$ cat src/rtl/pfetch_pkg.sv
// pfetch_pkg: state encoding and default line geometry shared by the prefetch fill sequencer
package pfetch_pkg;
  typedef enum logic [1:0] {IDLE, REQ, FILL} state_e;
  localparam int DEF_LINE_WORDS = 4;
  localparam int DEF_WSEL_W = 2;
  localparam int WORD_LSB = 2;
endpackage

$ cat src/rtl/pfetch_tag.sv
// pfetch_tag: line tag, line/word valid bits, abandon flag, hit and invalidate compares
module pfetch_tag import pfetch_pkg::*; #(
  parameter int LINE_WORDS = DEF_LINE_WORDS,
  parameter int WSEL_W = DEF_WSEL_W,
  localparam int TAG_W = 32 - WSEL_W - WORD_LSB
) (
  input  logic              i_clk,
  input  logic              i_rst,
  input  logic              i_load,
  input  logic              i_cpu_req,
  input  logic [TAG_W-1:0]  i_cpu_line,
  input  logic [WSEL_W-1:0] i_cpu_word,
  input  logic              i_inv,
  input  logic [TAG_W-1:0]  i_inv_line,
  input  logic              i_set,
  input  logic [WSEL_W-1:0] i_set_idx,
  output logic              o_hit,
  output logic [TAG_W-1:0]  o_tag
);
  logic                  r_lv;
  logic                  r_ab;
  logic [LINE_WORDS-1:0] r_wv;
  logic                  w_inv_hit;
  assign w_inv_hit = i_inv & r_lv & (i_inv_line == o_tag);
  assign o_hit = i_cpu_req & r_lv & (i_cpu_line == o_tag) & r_wv[i_cpu_word];
  // a fresh miss beats an invalidate, which beats a word becoming valid
  always_ff @(posedge i_clk) begin
    if (i_rst) begin
      o_tag <= '0;
      r_lv  <= 1'b0;
      r_ab  <= 1'b0;
      r_wv  <= '0;
    end else if (i_load) begin
      o_tag <= i_cpu_line;
      r_lv  <= 1'b1;
      r_ab  <= 1'b0;
      r_wv  <= '0;
    end else if (w_inv_hit) begin
      r_lv <= 1'b0;
      r_ab <= 1'b1;
      r_wv <= '0;
    end else if (i_set & ~r_ab) begin
      r_wv[i_set_idx] <= 1'b1;
    end
  end
endmodule

$ cat src/rtl/prefetch_fill.sv
// prefetch_fill: single-line prefetch buffer fill sequencer (miss -> line burst -> buffer writes).
// PREFETCH_CRIT_WORD_FIRST_EN starts each burst at the missed word instead of word 0.
module prefetch_fill import pfetch_pkg::*; #(
  parameter int LINE_WORDS = DEF_LINE_WORDS,
  parameter int WSEL_W = DEF_WSEL_W
) (
  input  logic        CLK,
  input  logic        RST,
  input  logic        cpu_req,
  input  logic [31:0] cpu_a,
  output logic        hit,
  output logic        mem_req,
  output logic [31:0] mem_a,
  input  logic        mem_ack,
  input  logic [31:0] mem_d,
  output logic [31:0] buf_wra,
  output logic [31:0] buf_wrd,
  output logic [3:0]  buf_we,
  output logic        buf_ts,
  input  logic        inv,
  input  logic [31:0] inv_a
);
  localparam int TAG_W = 32 - WSEL_W - WORD_LSB;
  state_e            r_state, w_next;
  logic [WSEL_W-1:0] r_widx;
  logic [WSEL_W-1:0] r_cnt;
  logic [WSEL_W-1:0] w_start;
  logic [TAG_W-1:0]  w_tag;
  logic              w_miss, w_beat, w_last;
  logic              w_unused;
  assign w_unused = ^{cpu_a[WORD_LSB-1:0], inv_a[WSEL_W+WORD_LSB-1:0]};
  assign w_miss = cpu_req & ~hit & (r_state == IDLE);
  assign w_beat = mem_ack & (r_state != IDLE);
  assign w_last = w_beat & (r_cnt == WSEL_W'(LINE_WORDS - 1));
`ifdef PREFETCH_CRIT_WORD_FIRST_EN
  assign w_start = cpu_a[WSEL_W+WORD_LSB-1:WORD_LSB];
`else
  assign w_start = '0;
`endif
  always_comb begin
    w_next = r_state;
    w_next = r_state == IDLE ? (w_miss ? REQ : IDLE) : w_last ? IDLE : w_beat ? FILL : r_state;
  end
  always_ff @(posedge CLK) begin
    if (RST) begin
      r_state <= IDLE;
      r_widx  <= '0;
      r_cnt   <= '0;
      mem_req <= 1'b0;
      mem_a   <= '0;
      buf_wra <= '0;
      buf_wrd <= '0;
      buf_we  <= 4'h0;
      buf_ts  <= 1'b0;
    end else begin
      r_state <= w_next;
      buf_we  <= w_beat ? 4'hF : 4'h0;
      buf_ts  <= w_beat & (r_cnt == '0);
      if (w_miss) begin
        mem_req <= 1'b1;
        mem_a   <= {cpu_a[31:WSEL_W+WORD_LSB], w_start, 2'b00};
        r_widx  <= w_start;
        r_cnt   <= '0;
      end
      // write address uses the live tag; an invalidate never changes it mid-burst
      if (w_beat) begin
        buf_wra <= {w_tag, r_widx, 2'b00};
        buf_wrd <= mem_d;
        r_widx  <= r_widx + 1'b1;
        r_cnt   <= r_cnt + 1'b1;
        if (w_last) mem_req <= 1'b0;
      end
    end
  end
  pfetch_tag #(.LINE_WORDS(LINE_WORDS), .WSEL_W(WSEL_W)) u_tag (
    .i_clk      (CLK),
    .i_rst      (RST),
    .i_load     (w_miss),
    .i_cpu_req  (cpu_req),
    .i_cpu_line (cpu_a[31:WSEL_W+WORD_LSB]),
    .i_cpu_word (cpu_a[WSEL_W+WORD_LSB-1:WORD_LSB]),
    .i_inv      (inv),
    .i_inv_line (inv_a[31:WSEL_W+WORD_LSB]),
    .i_set      (buf_we[0]),
    .i_set_idx  (buf_wra[WSEL_W+WORD_LSB-1:WORD_LSB]),
    .o_hit      (hit),
    .o_tag      (w_tag)
  );
endmodule
$ cat config.mk
export PLATFORM = ihp-sg13g2
export DESIGN_NAME = prefetch_fill
export DESIGN_NICKNAME = d
export VERILOG_FILES = /design/src/rtl/pfetch_pkg.sv /design/src/rtl/pfetch_tag.sv /design/src/rtl/prefetch_fill.sv
export SDC_FILE = /design/constraint.sdc
export NUM_CORES = 1
export LEC_CHECK = 0
export BUFFER_PORTS_ARGS = -buffer_cell sg13g2_buf_4
export CORE_MARGIN = 20
export CORE_UTILIZATION = 50
export CTS_BUF_LIST = sg13g2_buf_8
export CTS_CLUSTER_DIAMETER = 50
export DETAILED_ROUTE_END_ITERATION = 10
export GPL_ROUTABILITY_DRIVEN = 0
export MAX_ROUTING_LAYER = Metal4
export PLACE_DENSITY_LB_ADDON = 0.12
export SYNTH_ARGS = -nofsm -noshare
export SYNTH_HDL_FRONTEND = slang
export SYNTH_SLANG_ARGS = --single-unit
$ cat constraint.sdc
create_clock -name CLK -period 1.5 [get_ports CLK]
set_input_delay 0 -clock CLK [delete_from_list [all_inputs] [get_ports CLK]]
set_output_delay 0 -clock CLK [all_outputs]
set_load 0.005 [all_outputs]
==> summary.txt, run 1 <==
Floorplanning
  • Tapcells: 0
  • Die X-Extent: 188 µm
  • Core ar.: 21,200 µm²
  • I/O pins: 204
  • Core Rows: 38
  • Initial Util: 0.518
  • Die area: 35,500 µm²
  • Die height: 188 µm

STA
  • Worst Skew: 0.0100 ns
  • Worst-Margin Slew: 0.245 ns
  • Achievable Freq: 697 MHz
  • Tcrit/Tclk final: 0.956
  • Final hold vios: 0
  • Min cycle time layout: 1.43 ns
  • Final setup violation count: 0
  • Max-fanout violation count: 1
  • Slew Viols, Final: 0
  • Rel. slew slack: 0.902
  • Post-route setup TNS: 0 ns

Clock network
  • Bufs on Longest Clock Path: 2
  • Clock root cell: buf_8
  • Clock-pin slew on the worst setup and hold paths: 0.03 ns
  • Skew-Pair Late Insertion Delay: 0.23 ns
  • CTS buffer count: 17
  • # clock sinks: 105
  • Depth of the CTS H-tree: 4
  • CTS tree: done

Worst setup path
  • Worst Setup Start Kind: flop
  • Worst path depth: 7
  • Reg-to-Reg End: u_tag.o_tag[1]$_SDFFE_PP0P_
  • CP max-delay cell: dfrbpq_1
  • CP Buf/Inv Count: 2
  • Crit-path max FO: 8
  • Critical setup path kind: reg -> reg
  • Worst Setup EP: u_tag.o_tag[1]$_SDFFE_PP0P_
  • Critical path endpoint category: flop
  • CP Launch Point: u_tag.o_tag[20]$_SDFFE_PP0P_
  • CP peak stage delay: 0.26 ns
  • Worst R2R Path Depth: 7
  • WP data arrival: 1.55 ns
  • Critical path's most frequent cell: buf_2
  • RR Startpoint: u_tag.o_tag[20]$_SDFFE_PP0P_
  • Worst path cell trace: xor2_1 > nor4_2 > and4_1 > buf_2 > buf_2 > nand4_1 > nand3_1
  • Reg2reg setup slack: 0.07 ns
  • Critical Path RT: 1.61 ns
  • Delay-heaviest family, CP: simple AND/OR/NAND/NOR gates

Yosys
  • Most common cell in the synthesized netlist: nand2_1
  • Yosys top cell by area: dfrbpq_1
  • Commonest cells in the netlist: nand2_1, dfrbpq_1, a21oi_1
  • Synth area leaders: dfrbpq_1, nand2_1, a21oi_1, xor2_1, and3_1
  • Synth top area share: 0.468
  • YS warnings: 1
  • Seq/Total Area, Yosys: 0.468
  • Primary FF master, synth: dfrbpq_1
  • Post-Syn Area per Cell: 15.7 µm²
  • Mapped cell area: 11,000 µm²
  • Post-synthesis register bit count: 105
  • Post-synth cell types: 35
  • Mapped Cells: 699

GRT
  • Total congestion overflow: 0
  • Vias in the first global route: 6,463
  • First-pass GRT wire length: 46.7 mm
  • Antenna violations before repair: 0
  • Largest net degree at the start of global routing: 17
  • Overall routing resource usage: 0.160

Job
  • # Max-Cap Violations: 0

Hold path
  • Min-delay worst type: in -> reg
  • Min-delay src: RST

Layout
  • ANT cells: 0
  • Share of cells above drive strength 1: 0.229
  • Final Util: 0.746
  • Nets: 1,196
  • Area Growth Syn to Fin: 44.1%

Routing
  • DR DRC count: 0
  • Initial detailed-routing violation count: 460
  • Post-route ant nets: 0
  • Final Routed Wirelength: 31.0 mm
  • DRT Pass-1 Iters: 4
  • Vias/cell: 5.89
  • Drt wl/cell: 28.2 µm
  • Vias: 6,481

Power
  • Leakage power: 464 nW
  • Worst IR drop on VDD: 7480 µV
  • Power Density: 431 nW/µm²

Placed design
  • Final HPWL DP: 24.3 mm
  • Number of port buffers: 191

Outcome
  • Status: complete, but fails checks
  • Failing checks: max-fanout violations
==> layout by cell type, fill, tap and decap left out, types with 20 or more instances in the layout <==
cell	netlist	final
o21ai_1	43	43
nand3_1	35	35
buf_4	9	195
nand4_1	37	37
xor2_1	40	40
dlygate4sd3_1	0	33
a22oi_1	28	28
and3_1	32	32
buf_1	50	91
dfrbpq_1	105	96
a21oi_1	71	71
tiehi	1	105
buf_8	4	20
nor2b_1	29	29
nand2_1	128	128
==> worst min path at each step <==
| stage | endpoint | slack [ns] | cells past startpoint |
|---|---|---|---|
| after CTS | u_tag.o_tag[5]$_SDFFE_PP0P_ | 0.03 | 4 |
| after global routing | u_tag.o_tag[24]$_SDFFE_PP0P_ | 0.03 | 4 |
| after detailed placement | buf_wrd[1]$_SDFFE_PP0P_ | 0.18 | 3 |
| after floorplan | buf_wrd[0]$_SDFFE_PP0P_ | 0.11 | 2 |
| after global placement | buf_wrd[5]$_SDFFE_PP0P_ | 0.17 | 3 |
| final | u_tag.o_tag[5]$_SDFFE_PP0P_ | 0.05 | 4 |
==> registers in the layout (all words and copies together) (netlist names) <==
name,count
buf_ts,1
buf_we,1
buf_wra,30
buf_wrd,32
mem_req,1
r_cnt,2
r_state,2
r_widx,2
u_tag.o_tag,28
u_tag.r_ab,1
u_tag.r_lv,1
u_tag.r_wv,4
==> cell families (layout without fill, tap and decap cells) <==
family,after synthesis,after routing,share of synthesized area
other,2,111,0.00132
multiplexers,2,2,0.00512
XOR/XNOR,59,59,0.0779
buffers and inverters,82,374,0.0662
flip-flops,105,105,0.468
AO/OA/AOI/OAI,145,145,0.125
AND/OR/NAND/NOR,304,304,0.256
==> worst min-delay path, cell delays in order <==
cell     delay [ns]
buf_4          0.09
nor2b_1        0.05
nand4_1        0.05
nand3_1        0.06
==> area by class of cell <==
cell class / count / area [µm²]
Sequential cell: 105 / 5160
Multi-Input combinational cell: 510 / 5120
Tie cell: 111 / 806
Timing Repair Buffer: 341 / 4270
Inverter: 9 / 49.0
Clock buffer: 17 / 401
Clock inverter: 7 / 38.1
Fill cell: 925 / 5390
==> stage by stage <==
step / std cells / worst slack (ns) / instance area (µm²) / power [mW] / hold WS, ns
6_report: 1100 / 0.0656 / 15900 / 6.83 / 0.0497
3_5_place_dp: 1034 / 0.0112 / 14800 / 5.23 / 0.177
5_1_grt: 1100 / -0.00661 / 15900 / 7.06 / 0.0271
4_1_cts: 1093 / 0.00354 / 15800 / 6.82 / 0.0311
2_1_floorplan: 808 / 0.311 / 11800 / 4.65 / 0.106
3_3_place_gp: 1034 / 0.0669 / 14800 / 5.19 / 0.171
==> power by group <==
group / switching, mW / internal, mW
Sequential: 0.127 / 4.03
Clock: 0.710 / 0.841
Combinational: 0.527 / 0.601
==> repair_timing <==
item / in CTS / in global routing
pin swaps: 2 / 10
setup buffers: 2 / 7
gates cloned: 0 / 0
endpoints found under the setup margin: 6 / 28
hold endpoints to repair: 33 / 0
hold buffers: 33 / 0
gates resized for setup: 0 / 13
==> layer usage <==
layer	track usage	wire, µm
Metal5	-	0
Metal4	0.00226	1620
Metal3	0.172	13100
Metal2	0.303	16300
Note: power is estimated with default switching activity, not from simulation.
==> run 2, diff against run 1 <==
--- a/config.mk
+++ b/config.mk
@@ -5,6 +5,7 @@
 export SDC_FILE = /design/constraint.sdc
 export NUM_CORES = 1
 export LEC_CHECK = 0
+export ABC_AREA = 1
 export BUFFER_PORTS_ARGS = -buffer_cell sg13g2_buf_4
 export CORE_MARGIN = 20
 export CORE_UTILIZATION = 50
==> summary.txt, run 2 <==
Placed design
  • Final HPWL DP: 23.3 mm
  • Number of port buffers: 191
  • Placed insts: 1,007

GRT
  • Metal4 Use GR: 0.00674
  • Routing usage on Metal3: 0.172
  • Antenna violations before repair: 0
  • Largest net degree at the start of global routing: 17
  • GR peak layer: Metal2
  • Total congestion overflow: 0
  • Metal2 Track Usage GR: 0.303
  • First-pass GRT wire length: 43.4 mm
  • Overall routing resource usage: 0.162
  • Vias in the first global route: 6,007

Floorplanning
  • Initial Util: 0.524
  • Die X-Extent: 182 µm
  • Core ar.: 19,300 µm²
  • Die area: 33,300 µm²
  • Core Rows: 36
  • Tapcells: 0
  • Die height: 182 µm
  • I/O pins: 204

Worst setup path
  • Delay-heaviest family, CP: simple AND/OR/NAND/NOR gates
  • CP max-delay cell: dfrbpq_1
  • Critical path endpoint category: flop
  • RR Startpoint: u_tag.o_tag[27]$_SDFFE_PP0P_
  • Critical setup path kind: reg -> reg
  • Reg2reg setup slack: 0.09 ns
  • CP peak stage delay: 0.24 ns
  • WP data arrival: 1.50 ns
  • Reg-to-Reg End: u_tag.o_tag[12]$_SDFFE_PP0P_
  • Critical path's most frequent cell: nor2_1
  • Worst R2R Path Depth: 12
  • Worst Setup Start Kind: flop
  • CP Buf/Inv Count: 3
  • Critical Path RT: 1.59 ns
  • Crit-path max FO: 8
  • Worst path cell trace: inv_2 > nand2_1 > o21ai_1 > nor2_1 > nand2_1 > nor2_1 > nand3_1 > nand2_2 > buf_4 > buf_4 > nor2_1 > nor3_1

Routing
  • Vias: 5,773
  • Initial detailed-routing violation count: 296
  • Post-route ant nets: 0
  • DR DRC count: 0
  • Drt wl/cell: 26.4 µm
  • Final Routed Wirelength: 28.9 mm
  • Vias/cell: 5.28
  • DRT Pass-1 Iters: 5

Yosys
  • Commonest cells in the netlist: dfrbpq_1, nor2_1, a21oi_1
  • YS warnings: 1
  • Primary FF master, synth: dfrbpq_1
  • Seq/Total Area, Yosys: 0.507
  • Mapped cell area: 10,100 µm²
  • Post-synthesis register bit count: 105
  • Yosys top cell by area: dfrbpq_1
  • Synth top area share: 0.507
  • Mapped Cells: 686
  • Most common cell in the synthesized netlist: dfrbpq_1
  • Post-synth cell types: 31
  • Synth area leaders: dfrbpq_1, a21oi_1, nor2_1, o21ai_1, inv_1
  • Post-Syn Area per Cell: 14.8 µm²

Clock network
  • Post-CTS Setup Inserts: 0
  • Clock root cell: buf_8
  • Depth of the CTS H-tree: 4
  • Skew-Pair Late Insertion Delay: 0.23 ns
  • # clock sinks: 105
  • Clock-pin slew on the worst setup and hold paths: 0.03 ns
  • Bufs on Longest Clock Path: 2
  • CTS buffer count: 17
  • CTS tree: done

Power
  • Clock share of power: 0.223
  • Part of the power in registers: 0.607
  • Leakage power: 379 nW
  • Gate power share: 0.169
  • Worst IR drop on VDD: 21,800 µV
  • Switching share of power: 0.200
  • Power Density: 453 nW/µm²
  • Internal: 5.51 mW
  • Switch Pwr: 1.38 mW

STA
  • Rel. slew slack: 0.885
  • RSZ-0062 raised after global routing: false
  • Worst Skew: 0.00399 ns
  • Slew Viols, Final: 0
  • Max-fanout violation count: 1
  • Min cycle time layout: 1.41 ns
  • Final setup violation count: 0
  • Tcrit/Tclk final: 0.941
  • Worst-Margin Slew: 0.290 ns
  • Achievable Freq: 708 MHz
  • Worst hold slack: 0.155 ns
  • Final hold vios: 0
  • Post-route setup TNS: 0 ns

Layout
  • Area Growth Syn to Fin: 50.1%
  • Share of cells above drive strength 1: 0.243
  • Fillers: 835
  • Final Util: 0.787
  • Largest registers: buf_wrd: 32 flops, buf_wra: 30 flops, u_tag.o_tag: 28 flops
  • Max FFs per register: 32
  • FF/Latch Area: 5150 µm²
  • Most frequent cells in the layout: buf_4, tiehi, dfrbpq_1
  • Most common cell after layout, fill and taps aside: buf_4
  • Multi-input logic area: 3960 µm²
  • Final std cells w/o fill: 1,093
  • ANT cells: 0
  • Reg with most FFs: buf_wrd
  • Nets: 1,189

Hold path
  • Hold Path Depth: 6
  • WHS Endpoint: u_tag.r_ab$_SDFFE_PP0P_
  • Min-delay worst type: in -> reg
  • Min-delay src: inv_a[9]

Outcome
  • Failing checks: max-fanout violations
  • Status: complete, but fails checks

Job
  • # Max-Cap Violations: 0
run 2: changes by cell type in the layout (fill, tap and decap cells not counted), sizes merged, moves of 25 or more:
cell / delta
dlygate4sd3: +29
a22oi: -25
xor2: -34
nor3: +31
and3: -31
nor2: +104
inv: +85
o21ai: +31
nand2: -65
nand4: -28
buf: -53
run 2: worst max path at each step:
stage                                  from                           end  slack (ns)  depth (start not counted)
2_1_floorplan  u_tag.o_tag[24]$_SDFFE_PP0P_  u_tag.o_tag[17]$_SDFFE_PP0P_        0.33                         16
3_3_place_gp   u_tag.o_tag[15]$_SDFFE_PP0P_  u_tag.o_tag[12]$_SDFFE_PP0P_        0.13                         12
3_5_place_dp   u_tag.o_tag[15]$_SDFFE_PP0P_  u_tag.o_tag[12]$_SDFFE_PP0P_        0.07                         12
4_1_cts        u_tag.o_tag[15]$_SDFFE_PP0P_  u_tag.o_tag[12]$_SDFFE_PP0P_        0.05                         12
5_1_grt        u_tag.o_tag[23]$_SDFFE_PP0P_  u_tag.o_tag[12]$_SDFFE_PP0P_      0.0005                         11
6_report       u_tag.o_tag[27]$_SDFFE_PP0P_  u_tag.o_tag[12]$_SDFFE_PP0P_        0.09                         12
run 2: layer usage:
layer / wire, µm / up-vias / part of all wire
Metal5: 0 / - / 0
Metal4: 1330 / 0 / 0.046
Metal3: 12100 / 182 / 0.42
Metal2: 15400 / 2587 / 0.53
Metal1: - / 3004 / -
run 2: worst register-to-register path, stage delays in order, from the launching register on:
cell,delay [ns]
dfrbpq_1,0.24
inv_2,0.06
nand2_1,0.07
o21ai_1,0.06
nor2_1,0.07
nand2_1,0.06
nor2_1,0.10
nand3_1,0.12
nand2_2,0.06
buf_4,0.13
buf_4,0.12
nor2_1,0.05
nor3_1,0.12
run 2: repair_timing:
action                                 in CTS  in global routing
endpoints found under the hold margin      62                  0
hold buffers                               62                  0
gates resized for setup                     0                  9
setup endpoints to repair                   0                 13
run 2: cells by family (layout without fill, tap and decap cells):
kind of cell / after synthesis / in the layout / share of synthesized area
AOI/OAI and AO/OA: 157 / 157 / 0.143
xor gates and xnor gates: 18 / 18 / 0.0258
and+or+nand+nor: 267 / 267 / 0.220
DFF: 105 / 105 / 0.507
other: 2 / 111 / 0.00143
buffers and inverters: 137 / 435 / 0.103
run 2: stage by stage:
step / instance area, µm² / worst slack, ns / total power [mW]
after CTS: 15200 / 0.0488 / 6.90
after detailed placement: 13700 / 0.0666 / 5.25
after global placement: 13700 / 0.130 / 5.22
after global routing: 15200 / 0.000462 / 7.12
after floorplan: 10900 / 0.328 / 4.68
final: 15200 / 0.0883 / 6.89
run 2: power by group through the flow:
stage               clock [mW]  combinational, mW  sequential (mW)
floorplan                    0              0.486             4.19
global placement             0               1.01             4.20
global route              1.65               1.28             4.20
CTS                       1.57               1.15             4.18
finish                    1.54               1.17             4.18
detailed placement           0               1.04             4.21
run 2: area by class of cell:
type                    instances  share of cell area
flip-flops and latches        105               0.338
repair buffers                317               0.283
multi-input cells             442               0.260
tie cells                     111              0.0529
inverters                      94              0.0371
clock buffers                  17              0.0264
clock inverters                 7             0.00250
==> run 3, diff against run 2 <==
--- a/config.mk
+++ b/config.mk
@@ -7,14 +7,17 @@
 export LEC_CHECK = 0
 export ABC_AREA = 1
 export BUFFER_PORTS_ARGS = -buffer_cell sg13g2_buf_4
+export CELL_PAD_IN_SITES_DETAIL_PLACEMENT = 1
+export CELL_PAD_IN_SITES_GLOBAL_PLACEMENT = 1
 export CORE_MARGIN = 20
-export CORE_UTILIZATION = 50
+export CORE_UTILIZATION = 40
 export CTS_BUF_LIST = sg13g2_buf_8
 export CTS_CLUSTER_DIAMETER = 50
 export DETAILED_ROUTE_END_ITERATION = 10
 export GPL_ROUTABILITY_DRIVEN = 0
 export MAX_ROUTING_LAYER = Metal4
 export PLACE_DENSITY_LB_ADDON = 0.12
+export RECOVER_POWER = 100
 export SYNTH_ARGS = -nofsm -noshare
 export SYNTH_HDL_FRONTEND = slang
 export SYNTH_SLANG_ARGS = --single-unit
==> summary.txt, run 3 (same netlist as run 2, synthesis figures left out) <==
Outcome
  • Status: complete, but fails checks
  • Failing checks: max-fanout violations

STA
  • Final setup violation count: 0
  • Final hold vios: 0
  • RSZ-0062 raised after global routing: true
  • Worst-Margin Slew: 0.308 ns
  • Min cycle time layout: 1.44 ns
  • Slew Viols, Final: 0
  • Worst Skew: 0.00965 ns
  • Tcrit/Tclk final: 0.958
  • Rel. slew slack: 0.877
  • Setup ws final: 0.0627 ns
  • Achievable Freq: 696 MHz
  • Max-fanout violation count: 1

Clock network
  • Bufs on Longest Clock Path: 2
  • CTS tree: done
  • Depth of the CTS H-tree: 4
  • Skew-Pair Late Insertion Delay: 0.24 ns
  • CTS buffer count: 17
  • Clock root cell: buf_8
  • # clock sinks: 105
  • Clock-pin slew on the worst setup and hold paths: 0.03 ns

Floorplanning
  • Die X-Extent: 199 µm
  • I/O pins: 204
  • Core Rows: 41
  • Tapcells: 0
  • Die area: 39,700 µm²
  • Die height: 199 µm
  • Core ar.: 24,600 µm²
  • Initial Util: 0.412

Routing
  • Final Routed Wirelength: 32.3 mm
  • Vias/cell: 5.33
  • Post-route ant nets: 0
  • Drt wl/cell: 29.3 µm
  • Metal3 WL: 13.1 mm
  • DR DRC count: 0
  • WL Metal2: 18.5 mm
  • DRT Pass-1 Iters: 4
  • Uppermost layer routed: Metal4
  • Vias: 5,889
  • Routed wl Metal4: 763 µm
  • Initial detailed-routing violation count: 280

GRT
  • Total congestion overflow: 0
  • Antenna violations before repair: 0
  • Largest net degree at the start of global routing: 17
  • Overall routing resource usage: 0.149
  • Vias in the first global route: 6,217
  • First-pass GRT wire length: 47.2 mm

Power
  • Power Density: 451 nW/µm²
  • Leakage power: 573 nW
  • Switch Pwr: 1.41 mW
  • Part of the power in registers: 0.603
  • Worst IR drop on VDD: 8450 µV
  • Internal: 5.49 mW
  • Gate power share: 0.172
  • Clock share of power: 0.225
  • Switching share of power: 0.204

Worst setup path
  • Critical path endpoint category: flop
  • CP peak stage delay: 0.37 ns
  • WP data arrival: 1.55 ns
  • CP max-delay cell: dlygate4sd3_1
  • Worst path cell trace: dlygate4sd3_1 > buf_4 > inv_1 > nand2_1 > o21ai_1 > nor2_1 > nand2_1 > nor2_1 > nand3_1 > nand2_2 > buf_2 > nand3_1 > a21oi_1
  • RR Startpoint: u_tag.o_tag[8]$_SDFFE_PP0P_
  • Critical Path RT: 1.61 ns
  • Critical setup path kind: in -> reg
  • Crit-path max FO: 7
  • CP Launch Point: cpu_a[4]
  • Worst Setup Start Kind: input port

Layout
  • Final std cells w/o fill: 1,104
  • Most common cell after layout, fill and taps aside: buf_4
  • Reg with most FFs: buf_wrd
  • Area Growth Syn to Fin: 50.8%
  • Nets: 1,199
  • Share of cells above drive strength 1: 0.172
  • Largest registers: buf_wrd: 32 flops, buf_wra: 30 flops, u_tag.o_tag: 28 flops
  • FF/Latch Area: 5150 µm²
  • Most frequent cells in the layout: buf_4, tiehi, dfrbpq_1
  • Multi-input logic area: 3960 µm²
  • Max FFs per register: 32
  • Fillers: 1,664

Hold path
  • Min-delay src: inv_a[9]
  • Min-delay worst type: in -> reg

Placed design
  • Pre-CTS worst setup slack: 0.0927 ns
  • Number of port buffers: 191
  • Placed insts: 1,015
  • Final HPWL DP: 25.4 mm

Job
  • # Max-Cap Violations: 0
==> run 3: worst paths after layout <==
kind                                     end  depth (start not counted)  slack [ns]
setup / recovery  u_tag.r_wv[2]$_SDFFE_PP0P_                         13        0.06
hold / removal       u_tag.r_ab$_SDFFE_PP0P_                          6        0.15
setup reg to reg  u_tag.r_wv[2]$_SDFFE_PP0P_                         12        0.06
hold reg to reg   u_tag.r_wv[1]$_SDFFE_PP0P_                          2        0.29
==> run 3: layout make-up <==
type | instances | area share
Clock inverter | 7 | 0.00249
Clock buffer | 17 | 0.0262
Inverter | 94 | 0.0368
Sequential cell | 105 | 0.337
Antenna cell | 1 | 0.000356
Tie cell | 111 | 0.0527
Timing Repair Buffer | 327 | 0.286
Multi-Input combinational cell | 442 | 0.259
==> run 3: critical path, delay by kind of cell <==
| family | cells | cell delay, ns |
|---|---|---|
| AOI/OAI and AO/OA | 2 | 0.18 |
| buffers and inverters | 4 | 0.63 |
| and+or+nand+nor | 7 | 0.75 |
==> run 3: power by group through the flow <==
stage	Sequential (mW)	Clock, mW	Combinational, mW
after CTS	4.17	1.58	1.18
after detailed placement	4.21	0	1.07
after global routing	4.17	1.67	1.30
after global placement	4.20	0	1.04
final	4.16	1.55	1.19
after floorplan	4.19	0	0.486
==> run 3: through the flow <==
| stage | hold slack (ns) | TNS [ns] | util | cell area [µm²] | power, mW |
|---|---|---|---|---|---|
| floorplan | 0.0988 | 0 | - | 10900 | 4.68 |
| global placement | 0.164 | 0 | 0.560 | 13800 | 5.24 |
| detailed placement | 0.167 | 0 | 0.560 | 13800 | 5.28 |
| CTS | 0.118 | 0 | 0.619 | 15200 | 6.93 |
| global route | 0.120 | -0.0803 | 0.621 | 15300 | 7.15 |
| finish | 0.151 | 0 | 0.621 | 15300 | 6.90 |
==> run 3: repair_timing <==
item,4_1_cts,5_1_grt
endpoints found under the hold margin,61,0
setup buffers,0,2
hold buffers,62,0
endpoints found under the setup margin,0,33
gates resized for setup,0,13
==> run 3: routing by layer <==
layer | track usage | vias to the layer above
Metal5 | - | -
Metal4 | 0.000677 | 0
Metal3 | 0.154 | 97
Metal2 | 0.290 | 2760
Metal1 | - | 3032
